$ cat src/rtl/pkt_rx_pkg.sv
// Shared types and sizing for the RX packet path: FSM states, descriptor layout,
// ring and beat geometry.
package pkt_rx_pkg;

    localparam int RX_DATA_WIDTH = 512;
    localparam int RX_KEEP_WIDTH = RX_DATA_WIDTH / 8;   // bytes per beat
    localparam int RX_ADDR_WIDTH = 8;
    localparam int RX_LEN_WIDTH  = 16;
    localparam int RX_RING_BEATS = 2 ** RX_ADDR_WIDTH;

    typedef enum logic [1:0] {
        S_IDLE,
        S_RECV,
        S_DROP
    } rx_state_t;

    typedef struct packed {
        logic [RX_ADDR_WIDTH-1:0] addr;
        logic [RX_LEN_WIDTH-1:0]  pkt_len;
        logic [RX_LEN_WIDTH-1:0]  byte_len;
    } rx_desc_t;

endpackage

$ cat src/rtl/desc_fifo.sv
// First-word-fall-through descriptor queue between the RX writer and the
// rule-match engine; head is valid whenever empty is low.
module desc_fifo
    import pkt_rx_pkg::*;
#(
    parameter int DEPTH = 4
) (
    input  logic                     clock_i,
    input  logic                     reset_ni,
    input  logic                     push,
    input  rx_desc_t                 push_data,
    input  logic                     pop,
    output rx_desc_t                 head,
    output logic                     full,
    output logic                     empty,
    output logic [$clog2(DEPTH):0]   level
);

    localparam int AW = $clog2(DEPTH);

    rx_desc_t        mem [DEPTH];
    logic [AW-1:0]   rd_ptr;
    logic [AW-1:0]   wr_ptr;
    logic [AW:0]     count;
    logic            do_push;
    logic            do_pop;

    assign do_push = push & ~full;
    assign do_pop  = pop & ~empty;

    always_ff @(posedge clock_i or negedge reset_ni) begin
        if (!reset_ni) begin
            for (int i = 0; i < DEPTH; i++) mem[i] <= '0;
            rd_ptr <= '0;
            wr_ptr <= '0;
            count  <= '0;
        end else begin
            if (do_push) begin
                mem[wr_ptr] <= push_data;
                wr_ptr      <= wr_ptr + AW'(1);
            end
            if (do_pop) rd_ptr <= rd_ptr + AW'(1);
            if (do_push && !do_pop) count <= count + (AW+1)'(1);
            else if (!do_push && do_pop) count <= count - (AW+1)'(1);
        end
    end

    assign head  = mem[rd_ptr];
    assign full  = (count == (AW+1)'(DEPTH));
    assign empty = (count == '0);
    assign level = count;

endmodule

$ cat src/rtl/packet_receiver.sv
// RX frame writer: stores CMAC beats into the packet ring, emits one descriptor per
// stored frame and drops frames that do not fit. Never backpressures the MAC.
//
// state  | meaning
// S_IDLE | waiting for the first beat of a frame
// S_RECV | frame in progress, beats are being stored
// S_DROP | discarding the remainder of a frame
module packet_receiver
    import pkt_rx_pkg::*;
#(
    parameter int AXIS_DATA_WIDTH = RX_DATA_WIDTH,
    parameter int AXIS_KEEP_WIDTH = AXIS_DATA_WIDTH / 8,
    parameter int ADDR_WIDTH      = RX_ADDR_WIDTH,
    parameter int LEN_WIDTH       = RX_LEN_WIDTH,
    parameter int DESC_DEPTH      = 4
) (
    input  logic                       clock_i,
    input  logic                       reset_ni,
    input  logic [AXIS_DATA_WIDTH-1:0] s_axis_tdata,
    input  logic [AXIS_KEEP_WIDTH-1:0] s_axis_tkeep,
    input  logic                       s_axis_tvalid,
    input  logic                       s_axis_tlast,
    output logic                       s_axis_tready,
    output logic                       mem_wr_en,
    output logic [ADDR_WIDTH-1:0]      mem_wr_addr,
    output logic [AXIS_DATA_WIDTH-1:0] mem_wr_data,
    output logic                       m_desc_valid,
    input  logic                       m_desc_ready,
    output logic [ADDR_WIDTH-1:0]      m_desc_addr,
    output logic [LEN_WIDTH-1:0]       m_desc_pkt_len,
    output logic [LEN_WIDTH-1:0]       m_desc_byte_len,
    input  logic                       s_rel_valid,
    input  logic [ADDR_WIDTH:0]        s_rel_beats,
    output logic [15:0]                drop_cnt_o
);

    localparam int RING_BEATS = 2 ** ADDR_WIDTH;
    localparam int FW         = ADDR_WIDTH + 1;
    localparam int LW         = $clog2(DESC_DEPTH) + 1;

    rx_state_t             state, state_nxt;
    logic [FW-1:0]         free_cnt, free_nxt;
    logic [FW:0]           free_sum;
    logic [ADDR_WIDTH-1:0] wr_ptr, pkt_start, frame_start;
    logic [LEN_WIDTH-1:0]  pkt_beats, cur_beats, beats_new, byte_len_new;
    logic                  push_req;
    rx_desc_t              push_desc, head;
    logic                  fifo_full, fifo_empty, desc_room;
    logic [LW-1:0]         fifo_level;
    logic                  beat, fits, store, commit, rewind, drop_inc;

    assign beat         = s_axis_tvalid & s_axis_tready;
    assign cur_beats    = (state == S_RECV) ? pkt_beats : '0;
    assign fits         = 32'(cur_beats) < 32'(free_cnt);
    assign beats_new    = cur_beats + LEN_WIDTH'(1);
    assign frame_start  = (state == S_RECV) ? pkt_start : wr_ptr;
    assign byte_len_new = (beats_new - LEN_WIDTH'(1)) * LEN_WIDTH'(AXIS_KEEP_WIDTH)
                        + LEN_WIDTH'($countones(s_axis_tkeep));
    // A descriptor registered last cycle but not yet in the FIFO still occupies a slot.
    assign desc_room    = !fifo_full && !(push_req && fifo_level == LW'(DESC_DEPTH - 1));

    always_comb begin
        state_nxt = state;
        store     = 1'b0;
        commit    = 1'b0;
        rewind    = 1'b0;
        drop_inc  = 1'b0;
        case (state)
            S_IDLE, S_RECV: begin
                if (beat) begin
                    if (fits) begin
                        store = 1'b1;
                        if (s_axis_tlast) begin
                            state_nxt = S_IDLE;
                            if (desc_room) begin
                                commit = 1'b1;
                            end else begin
                                rewind   = 1'b1;
                                drop_inc = 1'b1;
                            end
                        end else begin
                            state_nxt = S_RECV;
                        end
                    end else begin
                        rewind = 1'b1;
                        if (s_axis_tlast) begin
                            drop_inc  = 1'b1;
                            state_nxt = S_IDLE;
                        end else begin
                            state_nxt = S_DROP;
                        end
                    end
                end
            end
            S_DROP: begin
                if (beat && s_axis_tlast) begin
                    drop_inc  = 1'b1;
                    state_nxt = S_IDLE;
                end
            end
            default: state_nxt = S_IDLE;
        endcase
    end

    // Commit and release can land together; release past the ring size saturates.
    always_comb begin
        free_sum = {1'b0, free_cnt};
        if (commit) free_sum = free_sum - (FW+1)'(beats_new);
        if (s_rel_valid) free_sum = free_sum + {1'b0, s_rel_beats};
        if (free_sum > (FW+1)'(RING_BEATS)) free_nxt = FW'(RING_BEATS);
        else free_nxt = free_sum[FW-1:0];
    end

    always_ff @(posedge clock_i or negedge reset_ni) begin
        if (!reset_ni) begin
            state         <= S_IDLE;
            s_axis_tready <= 1'b0;
            mem_wr_en     <= 1'b0;
            mem_wr_addr   <= '0;
            mem_wr_data   <= '0;
            wr_ptr        <= '0;
            pkt_start     <= '0;
            pkt_beats     <= '0;
            free_cnt      <= FW'(RING_BEATS);
            push_req      <= 1'b0;
            push_desc     <= '0;
            drop_cnt_o    <= '0;
        end else begin
            state         <= state_nxt;
            s_axis_tready <= 1'b1;
            mem_wr_en     <= store;
            if (store) begin
                mem_wr_addr <= wr_ptr;
                mem_wr_data <= s_axis_tdata;
                pkt_start   <= frame_start;
                pkt_beats   <= beats_new;
            end
            if (rewind) wr_ptr <= frame_start;
            else if (store) wr_ptr <= wr_ptr + ADDR_WIDTH'(1);
            push_req <= commit;
            if (commit) push_desc <= '{addr: frame_start, pkt_len: beats_new, byte_len: byte_len_new};
            free_cnt <= free_nxt;
            if (drop_inc) drop_cnt_o <= drop_cnt_o + 16'd1;
        end
    end

    desc_fifo #(.DEPTH(DESC_DEPTH)) u_desc_fifo (
        .clock_i   (clock_i),
        .reset_ni  (reset_ni),
        .push      (push_req),
        .push_data (push_desc),
        .pop       (m_desc_valid & m_desc_ready),
        .head      (head),
        .full      (fifo_full),
        .empty     (fifo_empty),
        .level     (fifo_level)
    );

    assign m_desc_valid    = ~fifo_empty;
    assign m_desc_addr     = head.addr;
    assign m_desc_pkt_len  = head.pkt_len;
    assign m_desc_byte_len = head.byte_len;

endmodule

$ cat config.mk
export PLATFORM = ihp-sg13g2
export DESIGN_NAME = packet_receiver
export DESIGN_NICKNAME = d
export VERILOG_FILES = /design/src/rtl/pkt_rx_pkg.sv /design/src/rtl/desc_fifo.sv /design/src/rtl/packet_receiver.sv
export SDC_FILE = /design/constraint.sdc
export NUM_CORES = 2
export LEC_CHECK = 0
export BUFFER_PORTS_ARGS = -buffer_cell sg13g2_buf_4
export CORE_ASPECT_RATIO = 0.6
export CORE_MARGIN = 20
export CORE_UTILIZATION = 35
export CTS_BUF_LIST = sg13g2_buf_4
export DETAILED_ROUTE_END_ITERATION = 10
export PLACE_DENSITY_LB_ADDON = 0.08
export SKIP_CTS_REPAIR_TIMING = 1
export SYNTH_ARGS = -nofsm -noshare
export SYNTH_HDL_FRONTEND = slang
export SYNTH_HIERARCHICAL = 1
export SYNTH_SLANG_ARGS = --single-unit
$ cat constraint.sdc
create_clock -name clock_i -period 3 [get_ports clock_i]
set_input_delay 0.15 -clock clock_i [delete_from_list [all_inputs] [get_ports clock_i]]
set_output_delay 0.15 -clock clock_i [all_outputs]
set_load 0.02 [all_outputs]
$ cat ihp-sg13g2_excerpts/config.mk
# Excerpt of ihp-sg13g2/config.mk
# The design's config.mk overrides what is set with ?=.
export DONT_USE_CELLS += \
sg13g2_lgcp_1 \
sg13g2_sighold \
sg13g2_slgcp_1 \
sg13g2_dfrbp_2
export MIN_ROUTING_LAYER    ?= Metal2
export MAX_ROUTING_LAYER    ?= Metal5
$ cat ihp-sg13g2_excerpts/tech.lef
# Excerpt of ihp-sg13g2/lef/sg13g2_tech.lef
LAYER Metal1
  TYPE ROUTING ;
  DIRECTION HORIZONTAL ;
  PITCH 0.42 ;
  WIDTH 0.16 ;
END Metal1
LAYER Metal2
  TYPE ROUTING ;
  DIRECTION VERTICAL ;
  PITCH 0.48 ;
  WIDTH 0.20 ;
END Metal2
LAYER Metal3
  TYPE ROUTING ;
  DIRECTION HORIZONTAL ;
  PITCH 0.42 ;
  WIDTH 0.20 ;
END Metal3
LAYER Metal4
  TYPE ROUTING ;
  DIRECTION VERTICAL ;
  PITCH 0.48 ;
  WIDTH 0.20 ;
END Metal4
LAYER Metal5
  TYPE ROUTING ;
  DIRECTION HORIZONTAL ;
  PITCH 0.42 ;
  WIDTH 0.20 ;
END Metal5
# Excerpt of ihp-sg13g2/lef/sg13g2_stdcell.lef
SITE CoreSite
  CLASS CORE ;
  SIZE 0.48 BY 3.78 ;
END CoreSite
$ cat ihp-sg13g2_excerpts/setRC.tcl
# Excerpt of ihp-sg13g2/setRC.tcl
# kohm/um and pF/um, for estimates until the routed wires are extracted.
set_layer_rc -layer Metal2 -resistance 2.53519E-03 -capacitance 1.69121E-04
set_layer_rc -layer Metal3 -resistance 1.54329E-03 -capacitance 1.82832E-04
set_layer_rc -layer Metal4 -resistance 6.31424E-04 -capacitance 1.66454E-04
set_layer_rc -layer Metal5 -resistance 6.84051E-04 -capacitance 8.57431E-05
set_wire_rc -signal -resistance 2.07259E-03 -capacitance 1.73072E-04
set_wire_rc -clock -resistance 2.48603E-03 -capacitance 1.44812E-04
$ cat ihp-sg13g2_excerpts/cells.lib
/* Excerpt of the cell library that the flow read, with its values unchanged. Cells: for some kinds
   of gate, the type with the most instances after synthesis. Some cells of the worst setup path
   after synthesis are included. Delay tables are given for some arcs of that path, cut to the rows
   and columns near its slews and loads. Of an arc's conditions, only those that set its delay on
   the path are kept. Everything else is left out. */
/* ihp-sg13g2/lib/sg13g2_stdcell_typ_1p20V_25C.lib */
library (sg13g2_stdcell_typ_1p20V_25C) {
  delay_model : table_lookup;
  capacitive_load_unit (1,pf);
  leakage_power_unit : "1pW";
  time_unit : "1ns";
  voltage_unit : "1V";
  nom_temperature : 25;
  nom_voltage : 1.2;
  operating_conditions (sg13g2_stdcell_typ_1p20V_25C) {
    process : 1;
    temperature : 25;
    voltage : 1.2;
  }
  lu_table_template (TIMING_DELAY_7x7ds1) {
    variable_1 : input_net_transition;
    variable_2 : total_output_net_capacitance;
  }
  cell (sg13g2_a21o_1) {
    area : 12.7008;
    pin (X) {
      direction : "output";
      function : "((A1*A2)+B1)";
      max_capacitance : 0.3;
      timing () {
        related_pin : "A2";
        timing_sense : positive_unate;
        timing_type : combinational;
        when : "!B1";
        cell_rise (TIMING_DELAY_7x7ds1) {
          index_1 ("0.0186, 0.0966");
          index_2 ("0.001, 0.0234, 0.039");
          values ( \
            "0.0846909, 0.155278, 0.199183", \
            "0.117911, 0.188922, 0.232824" \
          );
        }
      }
    }
    pin (A1) {
      direction : "input";
      capacitance : 0.00271758;
    }
    pin (A2) {
      direction : "input";
      capacitance : 0.00280734;
    }
    pin (B1) {
      direction : "input";
      capacitance : 0.00263163;
    }
  }
  cell (sg13g2_and4_1) {
    area : 14.5152;
    pin (X) {
      direction : "output";
      function : "(A*B*C*D)";
      max_capacitance : 0.3;
      timing () {
        related_pin : "B";
        timing_sense : positive_unate;
        timing_type : combinational;
        cell_rise (TIMING_DELAY_7x7ds1) {
          index_1 ("0.0186, 0.0966");
          index_2 ("0.001, 0.0234, 0.039");
          values ( \
            "0.127583, 0.210797, 0.255763", \
            "0.157046, 0.240545, 0.285983" \
          );
        }
      }
    }
    pin (A) {
      direction : "input";
      capacitance : 0.00236977;
    }
    pin (B) {
      direction : "input";
      capacitance : 0.00249579;
    }
    pin (C) {
      direction : "input";
      capacitance : 0.00249119;
    }
    pin (D) {
      direction : "input";
      capacitance : 0.00249915;
    }
  }
  cell (sg13g2_buf_1) {
    area : 7.2576;
    cell_leakage_power : 110.317;
    pin (X) {
      direction : "output";
      function : "A";
      max_capacitance : 0.3;
    }
    pin (A) {
      direction : "input";
      capacitance : 0.00226339;
    }
  }
  cell (sg13g2_buf_8) {
    area : 23.5872;
    pin (X) {
      direction : "output";
      function : "A";
      max_capacitance : 2.4;
      timing () {
        related_pin : "A";
        timing_sense : positive_unate;
        timing_type : combinational;
        cell_rise (TIMING_DELAY_7x7ds1) {
          index_1 ("0.0966, 0.174, 0.3294");
          index_2 ("0.001, 0.1872");
          values ( \
            "0.0936785, 0.167695", \
            "0.118276, 0.194256", \
            "0.153844, 0.234287" \
          );
        }
      }
    }
    pin (A) {
      direction : "input";
      capacitance : 0.00856578;
    }
  }
  cell (sg13g2_dfrbpq_1) {
    area : 48.9888;
    cell_leakage_power : 510.516;
    pin (Q) {
      direction : "output";
      function : "IQ";
      max_capacitance : 0.3;
    }
    pin (CLK) {
      direction : "input";
      capacitance : 0.00276968;
    }
    pin (D) {
      direction : "input";
      capacitance : 0.00141962;
    }
    pin (RESET_B) {
      direction : "input";
      capacitance : 0.00508666;
    }
    ff (IQ,IQN) {
      clear : "RESET_B'";
      clocked_on : "CLK";
      next_state : "D";
    }
  }
  cell (sg13g2_mux2_1) {
    area : 18.144;
    cell_leakage_power : 246.339;
    pin (X) {
      direction : "output";
      function : "(!S*A0)+(S*A1)";
      max_capacitance : 0.3;
    }
    pin (A0) {
      direction : "input";
      capacitance : 0.00278055;
    }
    pin (A1) {
      direction : "input";
      capacitance : 0.00288461;
    }
    pin (S) {
      direction : "input";
      capacitance : 0.00505031;
    }
  }
  cell (sg13g2_nand2_1) {
    area : 7.2576;
    cell_leakage_power : 81.2456;
    pin (Y) {
      direction : "output";
      function : "!(A*B)";
      max_capacitance : 0.3;
    }
    pin (A) {
      direction : "input";
      capacitance : 0.00288593;
    }
    pin (B) {
      direction : "input";
      capacitance : 0.00297812;
    }
  }
  cell (sg13g2_nand2_2) {
    area : 10.8864;
    pin (Y) {
      direction : "output";
      function : "!(A*B)";
      max_capacitance : 0.6;
      timing () {
        related_pin : "B";
        timing_sense : negative_unate;
        timing_type : combinational;
        cell_rise (TIMING_DELAY_7x7ds1) {
          index_1 ("0.0186, 0.0966");
          index_2 ("0.001, 0.0468, 0.078");
          values ( \
            "0.0246127, 0.0903247, 0.133784", \
            "0.0487727, 0.133504, 0.17829" \
          );
        }
      }
    }
    pin (A) {
      direction : "input";
      capacitance : 0.00559162;
    }
    pin (B) {
      direction : "input";
      capacitance : 0.00571313;
    }
  }
  cell (sg13g2_or4_1) {
    area : 14.5152;
    pin (X) {
      direction : "output";
      function : "(A+B+C+D)";
      max_capacitance : 0.3;
      timing () {
        related_pin : "B";
        timing_sense : positive_unate;
        timing_type : combinational;
        cell_fall (TIMING_DELAY_7x7ds1) {
          index_1 ("0.0186, 0.0966, 0.174");
          index_2 ("0.001, 0.0234, 0.039");
          values ( \
            "0.181325, 0.268258, 0.309495", \
            "0.207851, 0.294941, 0.336359", \
            "0.227657, 0.315357, 0.35701" \
          );
        }
      }
    }
    pin (A) {
      direction : "input";
      capacitance : 0.00258785;
    }
    pin (B) {
      direction : "input";
      capacitance : 0.00249715;
    }
    pin (C) {
      direction : "input";
      capacitance : 0.00246439;
    }
    pin (D) {
      direction : "input";
      capacitance : 0.00238229;
    }
  }
}
## Yosys cells after proc, flatten, opt, wreduce, memory -nomap -nowiden

Cells that the tools add are included.

- Add/sub/neg operators: 74
- $mul: 0
- Div/mod/pow operators: 0
- Order comparisons: 5
- Eq/ne operators: 6
- Shifts and indexed selects: 0
- Mux-type cells: 39
- Bitwise logic cells: 8
- Reduce and logical (&&, ||, !) cells: 16

Operator list:

| operator | count |
|---|---|
| 160-bit bitwise mux | 1 |
| 40-bit two-way mux | 3 |
| 40-bit binary-select mux with 2-bit select | 1 |
| 40-bit demux with 2-bit select | 1 |
| 1-bit by 1-bit adder with 2-bit output | 32 |
| 2-bit by 2-bit adder with 3-bit output | 16 |
| 16-bit by 1-bit adder with 16-bit output (second input constant) | 2 |
| 3-bit by 3-bit adder with 4-bit output | 8 |
| 8-bit two-way mux | 3 |
| 4-bit by 4-bit adder with 5-bit output | 4 |
| 10-bit two-way mux | 2 |
| 1-bit two-way mux | 18 |
| 16-bit by 7-bit adder with 16-bit output | 1 |
| 16-bit by 9-bit less-than comparator with 1-bit output | 1 |
| 16-bit two-way mux | 1 |
| 5-bit by 5-bit adder with 6-bit output | 2 |
| 10-bit by 9-bit adder with 10-bit output | 1 |
| 10-bit by 9-bit greater-than comparator with 1-bit output (second input constant) | 1 |
| 10-bit by 1-bit subtractor with 10-bit output (second input constant) | 1 |
| 9-bit by 10-bit subtractor with 10-bit output | 1 |
| 9-bit two-way mux | 1 |
| 8-bit by 1-bit adder with 8-bit output (second input constant) | 1 |
| 2-bit two-way mux | 4 |
| 6-bit by 6-bit adder with 7-bit output | 1 |
| 23 further kinds | 41 |

- Register bits: 789
- Bits in latches: 0
- Memory bits (writable): 0
- Bits in read-only memories: 0
- Input port bits: 591
- Output and inout port bits: 579
- Logic and storage cells: 177
- Memories: 0

## Longest topological paths before layout

- Depth after elaboration: 14
- Gate-level depth with buffers: 25
- Gate-level depth less buffers: 19

## Cells and area by module

Netlist, hierarchy kept.

By module, submodules not included:

| module | times used | cells each | area each (µm²) | sequential area each (µm²) |
|---|---|---|---|---|
| packet_receiver | 1 | 2259 | 51052.8 | 30471.0 |
| desc_fifo | 1 | 440 | 13718.7 | 8181.1 |

## Worst setup path before layout

No wires, ideal clock.

- Kind: input -> register
- From: in s_axis_tkeep[45]
- To: reg push_desc[5] in the netlist's numbering
- Library setup time: 0.124 ns
- Arrival time: 2.880 ns
- Path slack: -0.004 ns
- Stages on the path: 24
- Cell sequence: buf_2 > nand2b_1 > a21o_1 > buf_1 > a21o_1 > buf_1 > and4_1 > o21ai_1 > a21oi_2 > xnor2_1 > xor2_1 > xnor2_1 > xnor2_1 > buf_8 > xnor2_1 > mux2_2 > nand2_2 > buf_4 > a21o_1 > buf_4 > and4_1 > buf_2 > nor3_1 > or4_1

- Longest elaborated chain between the ends: 7

Ends and longest elaborated chain:

| element | line | source |
|---|---|---|
| start, declared | packet_receiver.sv:20 | `input logic [AXIS_KEEP_WIDTH-1:0] s_axis_tkeep,` |
| 1-bit by 1-bit adder with 2-bit output (not written as such) | packet_receiver.sv:58 | `+ LEN_WIDTH'($countones(s_axis_tkeep));` |
| 2-bit by 2-bit adder with 3-bit output (not written as such) | packet_receiver.sv:58 |  |
| 3-bit by 3-bit adder with 4-bit output (not written as such) | packet_receiver.sv:58 |  |
| 4-bit by 4-bit adder with 5-bit output (not written as such) | packet_receiver.sv:58 |  |
| 5-bit by 5-bit adder with 6-bit output (not written as such) | packet_receiver.sv:58 |  |
| 6-bit by 6-bit adder with 7-bit output (not written as such) | packet_receiver.sv:58 |  |
| 16-bit by 7-bit adder with 16-bit output | packet_receiver.sv:58 |  |
| end signal, assigned | packet_receiver.sv:141 | `if (commit) push_desc <= '{addr: frame_start, pkt_len: beats_new, byte_len: byte_len_new};` |
| end, declared | packet_receiver.sv:47 | `rx_desc_t push_desc, head;` |

Every way passes these cells.
A chain may end at the register's enable or synchronous reset.

## Worst setup path after layout

- From: reg pkt_beats[2]
- To: reg free_cnt[4]

- Longest elaborated chain between the ends: 10
- Elaborated cells between the ends (all ways): 12
- Those cells by class: add/sub (3); order compare (2); mux (7)

Ends and longest elaborated chain:

| element | line | source |
|---|---|---|
| start, declared | packet_receiver.sv:45 | `logic [LEN_WIDTH-1:0] pkt_beats, cur_beats, beats_new, byte_len_new;` |
| start signal, assigned | packet_receiver.sv:136 | `pkt_beats <= beats_new;` |
| 16-bit two-way mux (*) | packet_receiver.sv:53 | `assign cur_beats = (state == S_RECV) ? pkt_beats : '0;` |
| branches (longest 4 deep; another with 16-bit by 1-bit adder with 16-bit output) | - |  |
| 10-bit two-way mux (*) | packet_receiver.sv:108 | `if (commit) free_sum = free_sum - (FW+1)'(beats_new);` |
| 10-bit by 9-bit adder with 10-bit output | packet_receiver.sv:109 | `if (s_rel_valid) free_sum = free_sum + {1'b0, s_rel_beats};` |
| 10-bit two-way mux (*) | packet_receiver.sv:109 |  |
| 10-bit by 9-bit greater-than comparator with 1-bit output | packet_receiver.sv:110 | `if (free_sum > (FW+1)'(RING_BEATS)) free_nxt = FW'(RING_BEATS);` |
| 9-bit two-way mux (*) | packet_receiver.sv:110 |  |
| via free_nxt[4] | packet_receiver.sv:42 | `logic [FW-1:0] free_cnt, free_nxt;` |
| end signal, assigned | packet_receiver.sv:124 | `free_cnt <= FW'(RING_BEATS);` |
| end signal, assigned | packet_receiver.sv:142 | `free_cnt <= free_nxt;` |
| end, declared | packet_receiver.sv:42 |  |

Mark *: on every way through the listed nets, which the timed path passes.

## Use of the excerpt's cells after synthesis

Cells by type:

| cell | count | total area (µm²) |
|---|---|---|
| dfrbpq_1 | 789 | 38652.2 |
| mux2_1 | 696 | 12628.2 |
| buf_1 | 155 | 1124.9 |
| nand2_1 | 134 | 972.5 |
| a21o_1 | 32 | 406.4 |
| buf_8 | 26 | 613.3 |
| and4_1 | 6 | 87.1 |
| nand2_2 | 4 | 43.5 |
| or4_1 | 1 | 14.5 |
| other types (34) | 856 | 10228.8 |
| total | 2699 | 64771.5 |

## Worst setup path after synthesis, arc by arc

No wires, ideal clock.

- Kind: input -> register
- Input arrival: 0.1500 ns

Arcs:

| cell | arc | edge in and out | slew at the input (ns) | fanout | load capacitance (pF) | arc delay (ns) | arrival at the output (ns) |
|---|---|---|---|---|---|---|---|
| buf_2 | A->X | rise->rise | 0.0000 | 7 | 0.0232 | 0.0811 | 0.2311 |
| nand2b_1 | A_N->Y | rise->rise | 0.0577 | 1 | 0.0028 | 0.0743 | 0.3053 |
| a21o_1 | A2->X | rise->rise | 0.0327 | 1 | 0.0023 | 0.0948 | 0.4001 |
| buf_1 | A->X | rise->rise | 0.0270 | 4 | 0.0114 | 0.0837 | 0.4838 |
| a21o_1 | A1->X | rise->rise | 0.0562 | 1 | 0.0023 | 0.1021 | 0.5859 |
| buf_1 | A->X | rise->rise | 0.0300 | 4 | 0.0111 | 0.0842 | 0.6701 |
| and4_1 | B->X | rise->rise | 0.0552 | 2 | 0.0065 | 0.1618 | 0.8319 |
| o21ai_1 | A1->Y | rise->fall | 0.0524 | 1 | 0.0060 | 0.0799 | 0.9118 |
| a21oi_2 | A2->Y | fall->rise | 0.0578 | 3 | 0.0112 | 0.0955 | 1.0073 |
| xnor2_1 | B->Y | rise->rise | 0.0750 | 2 | 0.0103 | 0.1254 | 1.1326 |
| xor2_1 | B->X | rise->rise | 0.1248 | 6 | 0.0201 | 0.2253 | 1.3579 |
| xnor2_1 | A->Y | rise->rise | 0.1994 | 1 | 0.0051 | 0.1430 | 1.5009 |
| xnor2_1 | B->Y | rise->rise | 0.0903 | 1 | 0.0087 | 0.1214 | 1.6223 |
| buf_8 | A->X | rise->rise | 0.1100 | 6 | 0.0218 | 0.1062 | 1.7285 |
| xnor2_1 | A->Y | rise->rise | 0.0286 | 4 | 0.0196 | 0.1680 | 1.8965 |
| mux2_2 | S->X | rise->fall | 0.1929 | 2 | 0.0085 | 0.2312 | 2.1277 |
| nand2_2 | B->Y | fall->rise | 0.0452 | 1 | 0.0039 | 0.0374 | 2.1651 |
| buf_4 | A->X | rise->rise | 0.0388 | 7 | 0.0226 | 0.0993 | 2.2644 |
| a21o_1 | B1->X | rise->rise | 0.0404 | 1 | 0.0039 | 0.0709 | 2.3353 |
| buf_4 | A->X | rise->rise | 0.0318 | 6 | 0.0182 | 0.0920 | 2.4273 |
| and4_1 | D->X | rise->rise | 0.0360 | 1 | 0.0027 | 0.1520 | 2.5794 |
| buf_2 | A->X | rise->rise | 0.0385 | 3 | 0.0106 | 0.0804 | 2.6598 |
| nor3_1 | C->Y | rise->fall | 0.0344 | 1 | 0.0025 | 0.0322 | 2.6920 |
| or4_1 | B->X | fall->fall | 0.0327 | 1 | 0.0014 | 0.1878 | 2.8798 |

- Arrival time: 2.8798 ns
- Data required time: 2.8761 ns
- Path slack: -0.0037 ns

==> results.yml <==
route:
  drt_first_pass_iters: 5
  drc_errors: 0
  first_iter_violations: 1536
  vias: 30888
  wl_per_cell_um: 41.5
  wl_um: 219000
  ant_nets: 0
  post_drt_via_cell_ratio: 5.85
timing:
  setup_violations: 0
  drv_fanout: 1
  hold_viol: 74
  hold_ws_ns: -0.295
  fin_skew_ns: 0.0303
  max_freq_ghz: 0.343
  slew_violations: 0
  post-route-period-util_pct: 97.1
  rsz0062_at_grt: "yes"
  worst_pin_slew_ns: 0.454
  relSlewSlack_pct: 81.9
  finalCriticalPeriod_ns: 2.91
final_layout:
  ff_latch_area_sq_um: 38700
  fin_cells: 5278
  drive_gt1_share_pct: 27.4
  multi_input_area_sq_um: 23500
  layout.nets: 5796
  area_growth_pct: 55.4
  n_antenna_cell: 0
  fillers: 9130
  final_core_util_pct: 55.2
place:
  hpwlAfterDp_um: 173000
  io_buffers: 1169
  placed_cells: 4122
  gp_congestion: 0.616
die:
  die_h_um: 373
  core_sq_um: 182000
  fp.dieW_um: 595
  nWellTaps: 0
  io_pins: 1170
  initial_utilization_pct: 35.5
  die_area_sq_um: 222000
  rows: 87
clock_tree:
  clock_sinks: 789
  clk_pin_slew_worst_paths_ns: 0.05
  cts_buffers: 182
  clock_latency_ns: 0.66
  cts_tree: "built"
  clock_path_buffers: 4
  h-tree-depth: 5
  root_buffer: "buf_4"
power:
  p_per_area_nw_per_um2: 437
  p_leak_nw: 6140
  seq_power_share_pct: 47.3
  net-switching-power_w: 0.0132
  p_sw_share_pct: 29.9
  p_clk_share_pct: 11.7
  power.share.combinational_pct: 41.0
  peakVddDrop_v: 0.0183
  p_total_w: 0.0440
  p_int_w: 0.0308
logic_synthesis:
  synth-seq-cells: 789
  synth_cell_types: 43
  syn_area_sq_um: 64800
  yosys_most_used_dff: "dfrbpq_1"
  synth.top_cell.area_share_pct: 59.7
  synth_top_area_cell: "dfrbpq_1"
  syn_nets: 3290
  synth-seq-area-share_pct: 59.7
  avgSynthCellArea_sq_um: 24.0
  ys_warn_count: 4
  yosysMostFrequentCell: "dfrbpq_1"
  yosys-top-cells-area: "dfrbpq_1, mux2_1, xnor2_1"
  synth_common_cells: "dfrbpq_1, mux2_1, buf_1"
  syn-instance-count: 2699
setup_path:
  arrival_ns: 3.44
  reg2reg_from: "pkt_beats[2]$_DFFE_PN0P_"
  worstSetupEndpointType: "register"
  critical_path_class: "register to register"
  critPathLaunchType: "register"
  cp.required_ns: 3.53
  crit_start: "pkt_beats[2]$_DFFE_PN0P_"
  cp_max_fo: 7
outcome:
  outcome: "complete, but fails checks"
  violations: "hold timing, fanout limit"
global_route:
  grt_max_degree: 17
  metal4_usage_pct: 0.254
  overflow: 0
  grt.busiest_layer: "Metal2"
  grt_util_metal3_pct: 20.4
  grt_pass1_vias: 29397
  grt_first_pass_wirelength_um: 274000
  grtUsagemetal2_pct: 25.2
  grtUsageTotal_pct: 11.4
  antenna_found_initial: 5
min_path:
  hold_class: "input pin to register"
  worstHoldStart: "s_axis_tdata[439]"
job:
  drv_cap: 0
==> critical path, cell delays in order (launching register included) <==
cell and delay (ns):
dfrbpq_2 0.25, inv_2 0.07, a221oi_1 0.09, a221oi_1 0.16
o21ai_1 0.09, a22oi_1 0.13, nand2b_1 0.12, inv_2 0.08
nand3b_1 0.11, xnor2_1 0.22, nor2b_2 0.09, a21o_1 0.15
o21ai_1 0.09, buf_2 0.10, a21oi_2 0.06, or3_1 0.17
a21o_1 0.14, a221oi_1 0.17, buf_2 0.13, nand3b_1 0.10
nand4_1 0.08, buf_2 0.10, nor2b_1 0.09
==> per-stage QoR <==
stage / instance area [sq um] / setup slack (ns) / setup TNS, ns
detailed placement: 83000 / -0.238 / -2.31
floorplan: 64800 / 0.00289 / 0
global route: 101000 / -0.159 / -0.468
CTS: 86100 / -0.0802 / -0.232
finish: 101000 / 0.0881 / 0
global placement: 83000 / -0.196 / -1.68
==> final cells by class <==
| class | count | share of cell area, % |
|---|---|---|
| multi-input combinational | 1645 | 23.3 |
| sequential | 789 | 38.4 |
| clock buffer | 187 | 2.70 |
| inverter | 44 | 0.250 |
| clock inverter | 70 | 0.407 |
| timing repair buffer | 2542 | 34.9 |
| tie | 1 | 0.00721 |
==> logic make-up (layout without fill, tap and decap cells) <==
kind of cell	Yosys count	in the layout	synth area share, %
buffers and inverters	264	2843	4.12
muxes	739	739	21.9
AOI/OAI and AO/OA	261	261	4.09
xor gates and xnor gates	146	146	3.27
DFF	789	789	59.7
other	1	1	0.0112
and+or+nand+nor	499	499	6.89
==> path summary, 6_finish.rpt <==
check | end | slack [ns] | cells after the start
max | free_cnt[4]$_DFF_PN0_ | 0.09 | 22
min | mem_wr_data[439]$_DFFE_PN0P_ | -0.29 | 2
max reg2reg | free_cnt[4]$_DFF_PN0_ | 0.09 | 22
min reg2reg | pkt_beats[11]$_DFFE_PN0P_ | 0.28 | 1
max in group asynchronous | mem_wr_data[219]$_DFFE_PN0P_ | 2.19 | 6
min in group asynchronous | u_desc_fifo/mem[115]$_DFFE_PN0P_ | -0.23 | 1
==> layout by cell type (no fill, tap or decap), drive strengths merged, types with 42 or more instances in the layout <==
cell,count
dfrbpq,789
buf,1849
o21ai,121
a21oi,68
dlygate4sd3,880
nand2,138
xnor2,110
nor2,71
inv,114
mux2,699
and2,42
==> flip-flops by register name, summed over array words and instances, names as in the netlist <==
signal / count
drop_cnt_o: 16
free_cnt: 9
mem_wr_addr: 8
mem_wr_data: 512
mem_wr_en: 1
pkt_beats: 16
pkt_start: 8
push_desc: 40
push_req: 1
s_axis_tready: 1
state: 2
u_desc_fifo/level: 3
u_desc_fifo/mem: 160
u_desc_fifo/rd_ptr: 2
u_desc_fifo/wr_ptr: 2
wr_ptr: 8
==> routing by layer <==
layer	wire length, um	part of all wire (%)
Metal4	5200	2.4
Metal5	517	0.24
Metal3	103000	47
Metal2	110000	50
==> power by group through the flow <==
stage	clock network [W]	registers (W)	logic, W
3_3_place_gp	0	0.0208	0.0170
6_report	0.00517	0.0208	0.0180
3_5_place_dp	0	0.0209	0.0171
2_1_floorplan	0	0.0219	0.00858
5_1_grt	0.00564	0.0211	0.0192
4_1_cts	0.00514	0.0208	0.0172
Power figures use the tool's default switching activity.
